$ cat src/rtl/m_wb_arbiter2_if.sv
// ---------------------------------------------------------------------------
// m_wb_arbiter2_if : one Wishbone classic link (single master, single slave).
//
// Signals are named from the master's point of view:
//   cyc, stb, we : cycle, strobe, write enable          (master -> slave)
//   adr          : address, AWIDTH bits                 (master -> slave)
//   dat_w        : write data, DWIDTH bits              (master -> slave)
//   sel          : byte select, 4 bits                  (master -> slave)
//   ack          : acknowledge                          (slave -> master)
//   dat_r        : read data, DWIDTH bits               (slave -> master)
//
// Modports:
//   master : the side that drives cyc/stb/we/adr/dat_w/sel
//   slave  : the side that drives ack/dat_r
// ---------------------------------------------------------------------------
interface m_wb_arbiter2_if #(
  parameter int unsigned AWIDTH = 32,
  parameter int unsigned DWIDTH = 32
) ();

  logic              cyc;
  logic              stb;
  logic              we;
  logic [AWIDTH-1:0] adr;
  logic [DWIDTH-1:0] dat_w;
  logic [3:0]        sel;
  logic              ack;
  logic [DWIDTH-1:0] dat_r;

  modport master (
    output cyc, stb, we, adr, dat_w, sel,
    input  ack, dat_r
  );

  modport slave (
    input  cyc, stb, we, adr, dat_w, sel,
    output ack, dat_r
  );

endinterface

$ cat src/rtl/m_wb_arbiter2.sv
// ---------------------------------------------------------------------------
// m_wb_arbiter2 : two-master Wishbone classic arbiter.
//
// Shares one slave port between master 0 (core) and master 1 (loader / debug
// / DMA). The owner keeps the bus for as long as it holds CYC; simultaneous
// requests from idle are resolved round-robin against the previous owner.
//
// Ports:
//   CLK_I  in  1      system clock
//   RST_I  in  1      synchronous, active-high reset
//   m0     slave      master 0 link (CYC/STB/WE/ADR/DAT/SEL in, ACK/DAT out)
//   m1     slave      master 1 link (same as m0)
//   s      master     shared slave link (CYC/STB/WE/ADR/DAT/SEL out, ACK/DAT in)
//   gnt_O  out 2      one-hot registered grant, 00 = idle, 01 = m0, 10 = m1
//   tmo_O  out 1      timeout pulse
//
// Build option:
//   WBARB_TIMEOUT_EN  when defined, an unacknowledged strobe is terminated by
//                     the arbiter after 2**TMOBITS-1 wait cycles: the owner
//                     receives ACK with zero data and tmo_O pulses once.
//                     When undefined, tmo_O is tied low and a strobe waits
//                     for the slave indefinitely.
// ---------------------------------------------------------------------------
module m_wb_arbiter2 #(
  parameter int unsigned DWIDTH  = 32,
  parameter int unsigned AWIDTH  = 32,
  parameter int unsigned TMOBITS = 4
) (
  input  logic                  CLK_I,
  input  logic                  RST_I,
  m_wb_arbiter2_if.slave        m0,
  m_wb_arbiter2_if.slave        m1,
  m_wb_arbiter2_if.master       s,
  output logic [1:0]            gnt_O,
  output logic                  tmo_O
);

  // One-hot encoding so the state register is the grant vector itself.
  typedef enum logic [1:0] {
    S_IDLE = 2'b00,
    S_G0   = 2'b01,
    S_G1   = 2'b10
  } state_t;

  state_t            r_state;
  state_t            w_state_nxt;
  logic              r_last;       // most recent owner: 0 = m0, 1 = m1
  logic              w_last_nxt;

  logic              w_gnt0;
  logic              w_gnt1;
  logic              w_cyc;
  logic              w_stb_raw;    // owner's strobe before timeout masking
  logic              w_we;
  logic [AWIDTH-1:0] w_adr;
  logic [DWIDTH-1:0] w_dat_w;
  logic [3:0]        w_sel;
  logic              w_tmo;

  // A zero-width timeout counter is meaningless.
  if (TMOBITS == 0) begin : g_bad_tmobits
    $error("m_wb_arbiter2: TMOBITS must be at least 1");
  end

  // State and round-robin history register.
  always_ff @(posedge CLK_I) begin
    if (RST_I) begin
      r_state <= S_IDLE;
      r_last  <= 1'b1;
    end else begin
      r_state <= w_state_nxt;
      r_last  <= w_last_nxt;
    end
  end

  // Next-state: hold while the owner keeps CYC, otherwise hand over directly.
  always_comb begin
    w_state_nxt = r_state;
    w_last_nxt  = r_last;
    case (r_state)
      S_IDLE: begin
        if (m0.cyc && m1.cyc) begin
          w_state_nxt = r_last ? S_G0 : S_G1;
        end else if (m0.cyc) begin
          w_state_nxt = S_G0;
        end else if (m1.cyc) begin
          w_state_nxt = S_G1;
        end
      end
      S_G0: begin
        if (!m0.cyc) begin
          w_state_nxt = m1.cyc ? S_G1 : S_IDLE;
        end
      end
      S_G1: begin
        if (!m1.cyc) begin
          w_state_nxt = m0.cyc ? S_G0 : S_IDLE;
        end
      end
      default: begin
        w_state_nxt = S_IDLE;
      end
    endcase
    if (w_state_nxt == S_G0) begin
      w_last_nxt = 1'b0;
    end else if (w_state_nxt == S_G1) begin
      w_last_nxt = 1'b1;
    end
  end

  assign w_gnt0 = (r_state == S_G0);
  assign w_gnt1 = (r_state == S_G1);
  assign gnt_O  = r_state;

  // Request mux toward the slave; everything reads zero while idle.
  always_comb begin
    w_cyc     = 1'b0;
    w_stb_raw = 1'b0;
    w_we      = 1'b0;
    w_adr     = '0;
    w_dat_w   = '0;
    w_sel     = '0;
    if (w_gnt0) begin
      w_cyc     = m0.cyc;
      w_stb_raw = m0.stb;
      w_we      = m0.we;
      w_adr     = m0.adr;
      w_dat_w   = m0.dat_w;
      w_sel     = m0.sel;
    end else if (w_gnt1) begin
      w_cyc     = m1.cyc;
      w_stb_raw = m1.stb;
      w_we      = m1.we;
      w_adr     = m1.adr;
      w_dat_w   = m1.dat_w;
      w_sel     = m1.sel;
    end
  end

`ifdef WBARB_TIMEOUT_EN
  logic [TMOBITS-1:0] r_tmo_cnt;

  // Fires only while the owner is actually strobing, so a master that has
  // already withdrawn STB never receives a phantom acknowledge.
  assign w_tmo = (&r_tmo_cnt) & w_stb_raw & ~s.ack;

  // Counts unacknowledged strobe cycles of the current owner.
  always_ff @(posedge CLK_I) begin
    if (RST_I) begin
      r_tmo_cnt <= '0;
    end else if ((r_state == S_IDLE) || s.ack || w_tmo) begin
      r_tmo_cnt <= '0;
    end else if (w_stb_raw) begin
      r_tmo_cnt <= r_tmo_cnt + TMOBITS'(1);
    end
  end
`else
  assign w_tmo = 1'b0;
`endif

  assign s.cyc   = w_cyc;
  assign s.stb   = w_stb_raw & ~w_tmo;
  assign s.we    = w_we;
  assign s.adr   = w_adr;
  assign s.dat_w = w_dat_w;
  assign s.sel   = w_sel;

  // Responses: ACK only to the owner; read data broadcast, zeroed on timeout.
  assign m0.ack   = (s.ack | w_tmo) & w_gnt0;
  assign m1.ack   = (s.ack | w_tmo) & w_gnt1;
  assign m0.dat_r = w_tmo ? '0 : s.dat_r;
  assign m1.dat_r = w_tmo ? '0 : s.dat_r;
  assign tmo_O    = w_tmo;

endmodule

$ cat src/flat_wrapper.sv
// flat-port wrapper written by rule: the top's interface ports become plain ports
module m_wb_arbiter2_flat 
#(
  parameter int unsigned DWIDTH  = 32,
  parameter int unsigned AWIDTH  = 32,
  parameter int unsigned TMOBITS = 4
)
  (CLK_I, RST_I, gnt_O, tmo_O, m0_cyc, m0_stb, m0_we, m0_adr, m0_dat_w, m0_sel, m0_ack, m0_dat_r, m1_cyc, m1_stb, m1_we, m1_adr, m1_dat_w, m1_sel, m1_ack, m1_dat_r, s_cyc, s_stb, s_we, s_adr, s_dat_w, s_sel, s_ack, s_dat_r);
  m_wb_arbiter2_if #(.AWIDTH(AWIDTH), .DWIDTH(DWIDTH)) m0_i ();
  m_wb_arbiter2_if #(.AWIDTH(AWIDTH), .DWIDTH(DWIDTH)) m1_i ();
  m_wb_arbiter2_if #(.AWIDTH(AWIDTH), .DWIDTH(DWIDTH)) s_i ();
  input  logic CLK_I;
  input  logic RST_I;
  output logic [1:0] gnt_O;
  output logic tmo_O;
  input wire logic [$bits(m0_i.cyc)-1:0] m0_cyc;
  input wire logic [$bits(m0_i.stb)-1:0] m0_stb;
  input wire logic [$bits(m0_i.we)-1:0] m0_we;
  input wire logic [$bits(m0_i.adr)-1:0] m0_adr;
  input wire logic [$bits(m0_i.dat_w)-1:0] m0_dat_w;
  input wire logic [$bits(m0_i.sel)-1:0] m0_sel;
  output wire logic [$bits(m0_i.ack)-1:0] m0_ack;
  output wire logic [$bits(m0_i.dat_r)-1:0] m0_dat_r;
  input wire logic [$bits(m1_i.cyc)-1:0] m1_cyc;
  input wire logic [$bits(m1_i.stb)-1:0] m1_stb;
  input wire logic [$bits(m1_i.we)-1:0] m1_we;
  input wire logic [$bits(m1_i.adr)-1:0] m1_adr;
  input wire logic [$bits(m1_i.dat_w)-1:0] m1_dat_w;
  input wire logic [$bits(m1_i.sel)-1:0] m1_sel;
  output wire logic [$bits(m1_i.ack)-1:0] m1_ack;
  output wire logic [$bits(m1_i.dat_r)-1:0] m1_dat_r;
  output wire logic [$bits(s_i.cyc)-1:0] s_cyc;
  output wire logic [$bits(s_i.stb)-1:0] s_stb;
  output wire logic [$bits(s_i.we)-1:0] s_we;
  output wire logic [$bits(s_i.adr)-1:0] s_adr;
  output wire logic [$bits(s_i.dat_w)-1:0] s_dat_w;
  output wire logic [$bits(s_i.sel)-1:0] s_sel;
  input wire logic [$bits(s_i.ack)-1:0] s_ack;
  input wire logic [$bits(s_i.dat_r)-1:0] s_dat_r;
  assign m0_i.cyc = m0_cyc;
  assign m0_i.stb = m0_stb;
  assign m0_i.we = m0_we;
  assign m0_i.adr = m0_adr;
  assign m0_i.dat_w = m0_dat_w;
  assign m0_i.sel = m0_sel;
  assign m0_ack = m0_i.ack;
  assign m0_dat_r = m0_i.dat_r;
  assign m1_i.cyc = m1_cyc;
  assign m1_i.stb = m1_stb;
  assign m1_i.we = m1_we;
  assign m1_i.adr = m1_adr;
  assign m1_i.dat_w = m1_dat_w;
  assign m1_i.sel = m1_sel;
  assign m1_ack = m1_i.ack;
  assign m1_dat_r = m1_i.dat_r;
  assign s_cyc = s_i.cyc;
  assign s_stb = s_i.stb;
  assign s_we = s_i.we;
  assign s_adr = s_i.adr;
  assign s_dat_w = s_i.dat_w;
  assign s_sel = s_i.sel;
  assign s_i.ack = s_ack;
  assign s_i.dat_r = s_dat_r;
  m_wb_arbiter2 #(.DWIDTH(DWIDTH), .AWIDTH(AWIDTH), .TMOBITS(TMOBITS)) u_core (.CLK_I(CLK_I), .RST_I(RST_I), .m0(m0_i), .m1(m1_i), .s(s_i), .gnt_O(gnt_O), .tmo_O(tmo_O));
endmodule
$ cat config.mk
export PLATFORM = ihp-sg13g2
export DESIGN_NAME = m_wb_arbiter2_flat
export DESIGN_NICKNAME = d
export VERILOG_FILES = /design/src/rtl/m_wb_arbiter2_if.sv /design/src/rtl/m_wb_arbiter2.sv /design/src/flat_wrapper.sv
export SDC_FILE = /design/constraint.sdc
export NUM_CORES = 1
export LEC_CHECK = 0
export BUFFER_PORTS_ARGS = -buffer_cell sg13g2_buf_2
export CORE_ASPECT_RATIO = 1.1
export CORE_MARGIN = 18
export CORE_UTILIZATION = 31
export CTS_BUF_LIST = sg13g2_buf_8 sg13g2_buf_16
export CTS_CLUSTER_DIAMETER = 60
export DETAILED_ROUTE_END_ITERATION = 8
export PLACE_DENSITY = 0.9
export SLEW_MARGIN = 20
export SYNTH_ARGS = -nofsm -noshare
export SYNTH_HDL_FRONTEND = slang
export SYNTH_SLANG_ARGS = --single-unit
$ cat constraint.sdc
create_clock -name CLK_I -period 1.06 [get_ports CLK_I]
set_input_delay 0.053 -clock CLK_I [delete_from_list [all_inputs] [get_ports CLK_I]]
set_output_delay 0.053 -clock CLK_I [all_outputs]
set_load 0.02 [all_outputs]
* After elaboration in Yosys (flattened, before gate mapping)
Index checks and enable logic that the tools add are counted.
** Storage, ports and cells
- Register bits :: 3
- Input port bits :: 177
- Logic and storage cells :: 34
** Cells by class
- Equal/unequal tests :: 4
- Muxes and demuxes :: 23
- Bitwise operators :: 2
- Reductions and logical operators :: 3
** Operators with widths (count)
- 2-to-1 mux 32 bit :: 4
- 2-to-1 mux 2 bit :: 7
- 2-to-1 mux 1 bit :: 9
- 2-to-1 mux 4 bit :: 2
- case mux 2 bit (3 select lines) :: 1
- == test 2 x 1 -> 1 bit, second input constant :: 2
- == test 2 bit, second input constant :: 2
- bitwise AND 1 bit :: 2
- logical NOT 2 bit :: 1
- nonzero test 2 bit :: 1
- logical AND 1 bit :: 1

* Logic depth before layout (Yosys ltp)
Gate-level depths: netlist of the first run.
- Depth in word-level cells :: 7
- Mapped depth :: 5
- Mapped depth without buffers :: 3

* Least setup slack after synthesis of the first run
No wires, ideal clock.
- Path type :: register to output
- Start point :: reg u_core.r_state[1] (netlist: u_core.gnt_O[1])
- End point :: out s_adr[0]
- Arrival time :: 0.777 ns
- Required time :: 1.007 ns
- Setup slack :: 0.230 ns
- Stages on the path, launching flop included :: 6
- Buffers on the path :: 2
- Cells stage by stage :: dfrbpq_1 > nor2b_2 > buf_8 > buf_16 > a22oi_1 > inv_1
** Between the ends
- Cells in the longest elaborated chain, start to end :: 3
- Elaborated cells between the ends (all ways) :: 4
- Classes of those cells :: 2 x eq/ne; 2 x mux
** RTL lines
- start: declaration :: RTL line m_wb_arbiter2.sv:45 : state_t r_state;
- start signal: assignment :: RTL line m_wb_arbiter2.sv:71 : r_state <= w_state_nxt;
- == test 2 bit :: RTL line m_wb_arbiter2.sv:112 : assign w_gnt1 = (r_state == S_G1);
- 2-to-1 mux 32 bit :: RTL line m_wb_arbiter2.sv:130 : end else if (w_gnt1) begin
- 2-to-1 mux 32 bit (*) :: RTL line m_wb_arbiter2.sv:123 : if (w_gnt0) begin
- end: declaration :: RTL line flat_wrapper.sv:35 : output wire logic [$bits(s_i.adr)-1:0] s_adr;
Every way passes the cells marked *; elsewhere a longest branch is shown, timed or not.

* Worst setup path after layout of the first run
- Start point :: reg u_core.r_state[1] (netlist: u_core.gnt_O[1])
- End point :: out s_dat_w[1]
** Between the ends
- Cells in the longest elaborated chain, start to end :: 3
- Elaborated cells between the ends (all ways) :: 4
- Classes of those cells :: 2 x eq/ne; 2 x mux
** RTL lines
- == test 2 bit :: RTL line m_wb_arbiter2.sv:112
- 2-to-1 mux 32 bit :: RTL line m_wb_arbiter2.sv:130
- 2-to-1 mux 32 bit (*) :: RTL line m_wb_arbiter2.sv:123
- end: declaration :: RTL line flat_wrapper.sv:36 : output wire logic [$bits(s_i.dat_w)-1:0] s_dat_w;
Marked as above.

==> results.yml, run 1 <==
sta:
  drv_fanout: 0
  setup_violations: 0
  maxSlewViolCount: 0
  relSlewSlack: 0.956
  fmax_mhz: 971
  rsz0062_at_grt: "true"
  setup_slack_ns: 0.0297
  hold_violations: 0
  fin_crit_sh: 0.972
  tightest_slew_ns: 0.110
  skew_ns: 0.000884
  finalCriticalPeriod_ns: 1.03
route:
  ant_nets: 0
  drt_iter0_drc: 131
  wl_metal3_mm: 4.98
  routedWlPerCell_um: 27.1
  wl_metal2_mm: 6.33
  drc: 0
  wl_mm: 11.6
  via_per_inst: 4.96
  wl_metal4_um: 337
  dr.pass1.iters: 4
  vias: 2129
clock_network:
  cts_tree: "built"
  holdBufCountCts: 0
  cts_root_buf: "buf_8"
  numCtsBuffers: 3
  worstSkewPairLatency_ns: 0.12
  cts_max_level: 1
  clk_path_buf_depth: 2
  path_clk_slew_ns: 0.02
  clock-sinks: 3
setup_path:
  crit_required_ns: 1.01
  cp_max_fo: 8
  critPathCaptureType: "output port"
  crit_type: "reg2out"
  start_kind: "register"
  worst_ep_arrival_time_ns: 0.98
hold_path:
  hp-class: "in2reg"
floorplanning:
  dieWidth_um: 122
  rows: 24
  taps: 0
  start_util: 0.324
  core_area_um2: 7710
  dieArea_um2: 15800
  fp.dieH_um: 130
  ios: 317
final_layout:
  seqCellArea_um2: 149
  n_fill_cell: 483
  final_util: 0.544
  diodes: 0
  nets: 607
  final_cell_mix: "buf_2 (217), inv_1 (75), a22oi_1 (71)"
  final-instance-count-excl-fill: 429
  multiInputGateArea_um2: 936
  mostFrequentLayoutCell: "buf_2"
  drive_above_1_share: 0.573
  area.growth.synth_to_final_pct: 68.0
power_and_ir_drop:
  power.leakage_nw: 256
  finalPower_mw: 1.21
  max-vdd-ir-drop_mv: 2.47
  p_per_area_nw_per_um2: 289
placed_design:
  place_inst: 419
  place.gp.congestion: 0.578
  hpwlAfterDp_mm: 10.2
  dp_slack_ns: -0.0465
  port_buffers: 219
logic_synthesis:
  yosys-stat-area_um2: 2500
  avgSynthCellArea_um2: 10.1
  ys_warn_count: 1
  synthCells: 248
  synth_area_um2: 2500
  synth.distinct_cells: 18
  ys_seq_elements: 3
  ys_seq_area_frac: 0.0589
job:
  max_cap_viol_count: 0
grt:
  grt_pass1_vias: 2105
  gr-total-overflow: 0
  grt_max_degree: 9
  grt.total_usage: 0.0906
  antenna_found_initial: 0
  grt_pass1_wl_mm: 15.9
run_status:
  status: "finished clean"
-- timing repair --
action                     in CTS  in global routing
hold endpoints to repair        0                  0
setup buffers                   2                  4
pin swaps                       0                  3
gates resized for setup        15                 21
setup endpoints to repair      52                 55
-- metrics by stage --
step | cell area (µm²) | setup TNS (ns) | hold WS, ns
finish | 4200 | 0 | 0.0670
global route | 4200 | -0.483 | 0.0771
CTS | 3970 | 0 | 0.0674
detailed placement | 3790 | -0.135 | 0.106
global placement | 3780 | 0 | 0.106
floorplan | 2510 | 0 | 0.111
-- power breakdown --
| group | switching [mW] | internal, mW | total (mW) |
|---|---|---|---|
| Clock | 0.0551 | 0.210 | 0.265 |
| Combinational | 0.375 | 0.404 | 0.779 |
| Sequential | 0.00514 | 0.162 | 0.167 |
| Total | 0.435 | 0.776 | 1.21 |
-- cells by family after synthesis --
| logic type | count (synthesis) | share of synthesized area |
|---|---|---|
| compound gates | 75 | 0.323 |
| simple gates | 13 | 0.0494 |
| buf+inv | 155 | 0.563 |
| flops | 3 | 0.0589 |
| other cells | 2 | 0.00582 |
-- final cells by class --
type / count / area share
Inverter: 74 / 0.0960
Timing Repair Buffer: 256 / 0.620
Clock inverter: 1 / 0.00130
Tie cell: 4 / 0.00692
Clock buffer: 3 / 0.0169
Multi-Input combinational cell: 88 / 0.223
Sequential cell: 3 / 0.0355
-- worst max-delay path: stages (launching register included) --
cell and delay, ns:
dfrbpq_2 0.19, nor2b_2 0.15, buf_8 0.11, buf_16 0.07
buf_16 0.07, buf_16 0.06, a22oi_1 0.06, inv_1 0.06
buf_8 0.08
-- path summary, 6_finish.rpt --
kind / from / cells after the start / end / slack, ns
min: RST_I / 2 / u_core.gnt_O[1]$_SDFF_PP0_ / 0.07
max: u_core.gnt_O[1]$_SDFF_PP0_ / 8 / s_dat_w[1] / 0.03
max reg2reg: u_core.gnt_O[0]$_SDFF_PP0_ / 4 / u_core.gnt_O[0]$_SDFF_PP0_ / 0.32
min reg2reg: u_core.r_last$_SDFFE_PP1P_ / 2 / u_core.r_last$_SDFFE_PP1P_ / 0.38
-- sequential cells by signal (all words and copies together), names as in the netlist --
register and cells:
u_core.gnt_O 2, u_core.r_last 1
-- routing by layer --
layer   global-route usage  part of all wire
Metal3               0.138              0.43
Metal5                   0                 0
Metal2               0.225              0.54
Metal4             0.00767             0.029
-- synth_stat cells --
cell type,n,area share
nor2b_2,1,0.0051
tiehi,1,0.0029
a21oi_1,2,0.0073
and3_1,1,0.0051
and2_1,3,0.011
inv_1,74,0.16
nand2b_1,2,0.0073
a22oi_1,71,0.31
tielo,1,0.0029
or2_2,1,0.0044
nor3_1,2,0.0073
o21ai_1,2,0.0073
buf_16,7,0.13
nor2_1,2,0.0058
buf_8,9,0.085
dfrbpq_1,3,0.059
buf_1,65,0.19
nor2b_1,1,0.0036
No activity file was read; power rests on OpenSTA's default activity.
==> run 2, diff against run 1 <==
--- a/config.mk
+++ b/config.mk
@@ -6,13 +6,16 @@
 export NUM_CORES = 1
 export LEC_CHECK = 0
 export BUFFER_PORTS_ARGS = -buffer_cell sg13g2_buf_2
+export CELL_PAD_IN_SITES_DETAIL_PLACEMENT = 1
+export CELL_PAD_IN_SITES_GLOBAL_PLACEMENT = 1
 export CORE_ASPECT_RATIO = 1.1
 export CORE_MARGIN = 18
-export CORE_UTILIZATION = 31
+export CORE_UTILIZATION = 17
 export CTS_BUF_LIST = sg13g2_buf_8 sg13g2_buf_16
 export CTS_CLUSTER_DIAMETER = 60
 export DETAILED_ROUTE_END_ITERATION = 8
-export PLACE_DENSITY = 0.9
+export GPL_ROUTABILITY_DRIVEN = 0
+export PLACE_DENSITY_LB_ADDON = 0.1
 export SLEW_MARGIN = 20
 export SYNTH_ARGS = -nofsm -noshare
 export SYNTH_HDL_FRONTEND = slang
==> run 2 against run 1 <==
  * Final area is 6.6% lower
  * Clock power decreased by 2%
  * Highest routed layer unchanged
  * Worst hold slack got worse by 0.0030 ns
  * Sequential cell count did not move
  * Combinational power decreased by 9.0%
==> results.yml, run 2 (synthesis results as in run 1) <==
setup_path:
  crit_buf_inv: 4
  r2r_slack_ns: 0.42
  start_kind: "register"
  crit_top_cell: "buf_4"
  path_cells: "nor2b_2, buf_4, buf_4, a22oi_1, inv_1, buf_2"
  r2r-end: "u_core.r_last$_SDFFE_PP1P_"
  cp_max_fo: 8
  worst_ep_arrival_time_ns: 0.94
  critPathCaptureType: "output port"
  crit_type: "reg2out"
  max_stage_delay_ns: 0.21
  crit_cells: 6
  path_delay_family: "buffers and inverters"
  crit_required_ns: 1.01
  critPathSlowestCell: "dfrbpq_2"
  reg2reg_depth: 4
  r2r_start: "u_core.gnt_O[1]$_SDFF_PP0_"
clock_network:
  cts_root_buf: "buf_8"
  clock-sinks: 3
  cts_max_level: 1
  clk_path_buf_depth: 2
  worstSkewPairLatency_ns: 0.12
  path_clk_slew_ns: 0.02
  cts_tree: "built"
  holdBufCountCts: 0
  numCtsBuffers: 3
floorplanning:
  start_util: 0.174
  taps: 0
  dieWidth_um: 152
  rows: 33
  core_area_um2: 14400
  ios: 317
  fp.dieH_um: 163
  dieArea_um2: 24700
final_layout:
  diodes: 0
  drive_above_1_share: 0.594
  largest_reg_flops: 2
  nets: 599
  mostFrequentLayoutCell: "buf_2"
  stdcell_area_um2: 3920
  area.growth.synth_to_final_pct: 56.9
  final_cell_mix: "buf_2 (226), inv_1 (75), a22oi_1 (71)"
power_and_ir_drop:
  power.leakage_nw: 637
  p_per_area_nw_per_um2: 291
  finalPower_mw: 1.14
  max-vdd-ir-drop_mv: 7.65
route:
  wl_metal3_mm: 4.67
  wl_mm: 12.0
  routedWlPerCell_um: 28.5
  wl_metal2_mm: 7.24
  drt_iter0_drc: 56
  vias: 1987
  via_per_inst: 4.72
  ant_nets: 0
  drc: 0
  dr.pass1.iters: 4
  wl_metal4_um: 99
sta:
  holdWs_ns: 0.0639
  rsz0062_at_grt: "true"
  skew_ns: 0.000115
  maxSlewViolCount: 0
  fmax_mhz: 1010
  setup_violations: 0
  finalCriticalPeriod_ns: 0.990
  tns_ns: 0
  relSlewSlack: 0.963
  drv_fanout: 0
  fin_crit_sh: 0.934
  tightest_slew_ns: 0.0921
  hold_violations: 0
hold_path:
  worstHoldStart: "RST_I"
  min_to: "u_core.gnt_O[1]$_SDFF_PP0_"
  holdPathStages: 2
  hp-class: "in2reg"
placed_design:
  port_buffers: 219
  hpwlAfterDp_mm: 10.9
  placed_cell_area_um2: 3700
grt:
  grt_pass1_wl_mm: 16.5
  grt_pass1_vias: 2102
  grt_max_degree: 9
  antenna_found_initial: 0
  gr-total-overflow: 0
  grt.total_usage: 0.0605
run_status:
  status: "finished clean"
job:
  max_cap_viol_count: 0
==> run 2: changes by cell type in the layout (fill, tap and decap cells not counted), sizes merged <==
cell  delta
buf      -8
==> run 2: power breakdown <==
group,switching (mW),internal (mW)
combinational,0.358,0.351
clock,0.0506,0.210
sequential,0.00749,0.163
total,0.416,0.724
==> run 2: repair_timing <==
action / in CTS / in global routing
pin swaps: 0 / 0
endpoints found under the setup margin: 66 / 61
gates resized for setup: 21 / 15
setup buffers: 0 / 3
==> run 2: cell type report <==
class	instances	area (µm²)
clock buffers	3	70.8
tie cells	4	29.0
inverters	74	403
flip-flops and latches	3	151
fillers	1184	10400
clock inverters	1	5.44
repair buffers	248	2330
multi-input cells	88	936
==> run 2: how the worst max path moves through the flow <==
stage / start / to / slack (ns)
after floorplan: u_core.gnt_O[1]$_SDFF_PP0_ / s_adr[0] / 0.23
final: u_core.gnt_O[1]$_SDFF_PP0_ / s_dat_w[26] / 0.07
after global routing: u_core.gnt_O[1]$_SDFF_PP0_ / s_adr[19] / -0.01
after global placement: u_core.gnt_O[1]$_SDFF_PP0_ / s_adr[19] / 0.03
after CTS: u_core.gnt_O[1]$_SDFF_PP0_ / s_dat_w[4] / 0.02
after detailed placement: u_core.gnt_O[1]$_SDFF_PP0_ / s_adr[19] / 0.01
==> run 2: through the flow <==
step	util	worst slack, ns	instances
after floorplan	-	0.230	250
after global placement	0.257	0.0256	414
after detailed placement	0.257	0.0111	414
after CTS	0.266	0.0213	418
after global routing	0.273	-0.0132	421
final	0.273	0.0702	421
==> run 2: per-layer routing <==
metal / GRT usage / up-vias / share of wire
Metal2: 0.167 / 880 / 0.60
Metal5: 0 / - / 0
Metal1: - / 1085 / -
Metal4: 0.00171 / 0 / 0.0082
Metal3: 0.0852 / 22 / 0.39
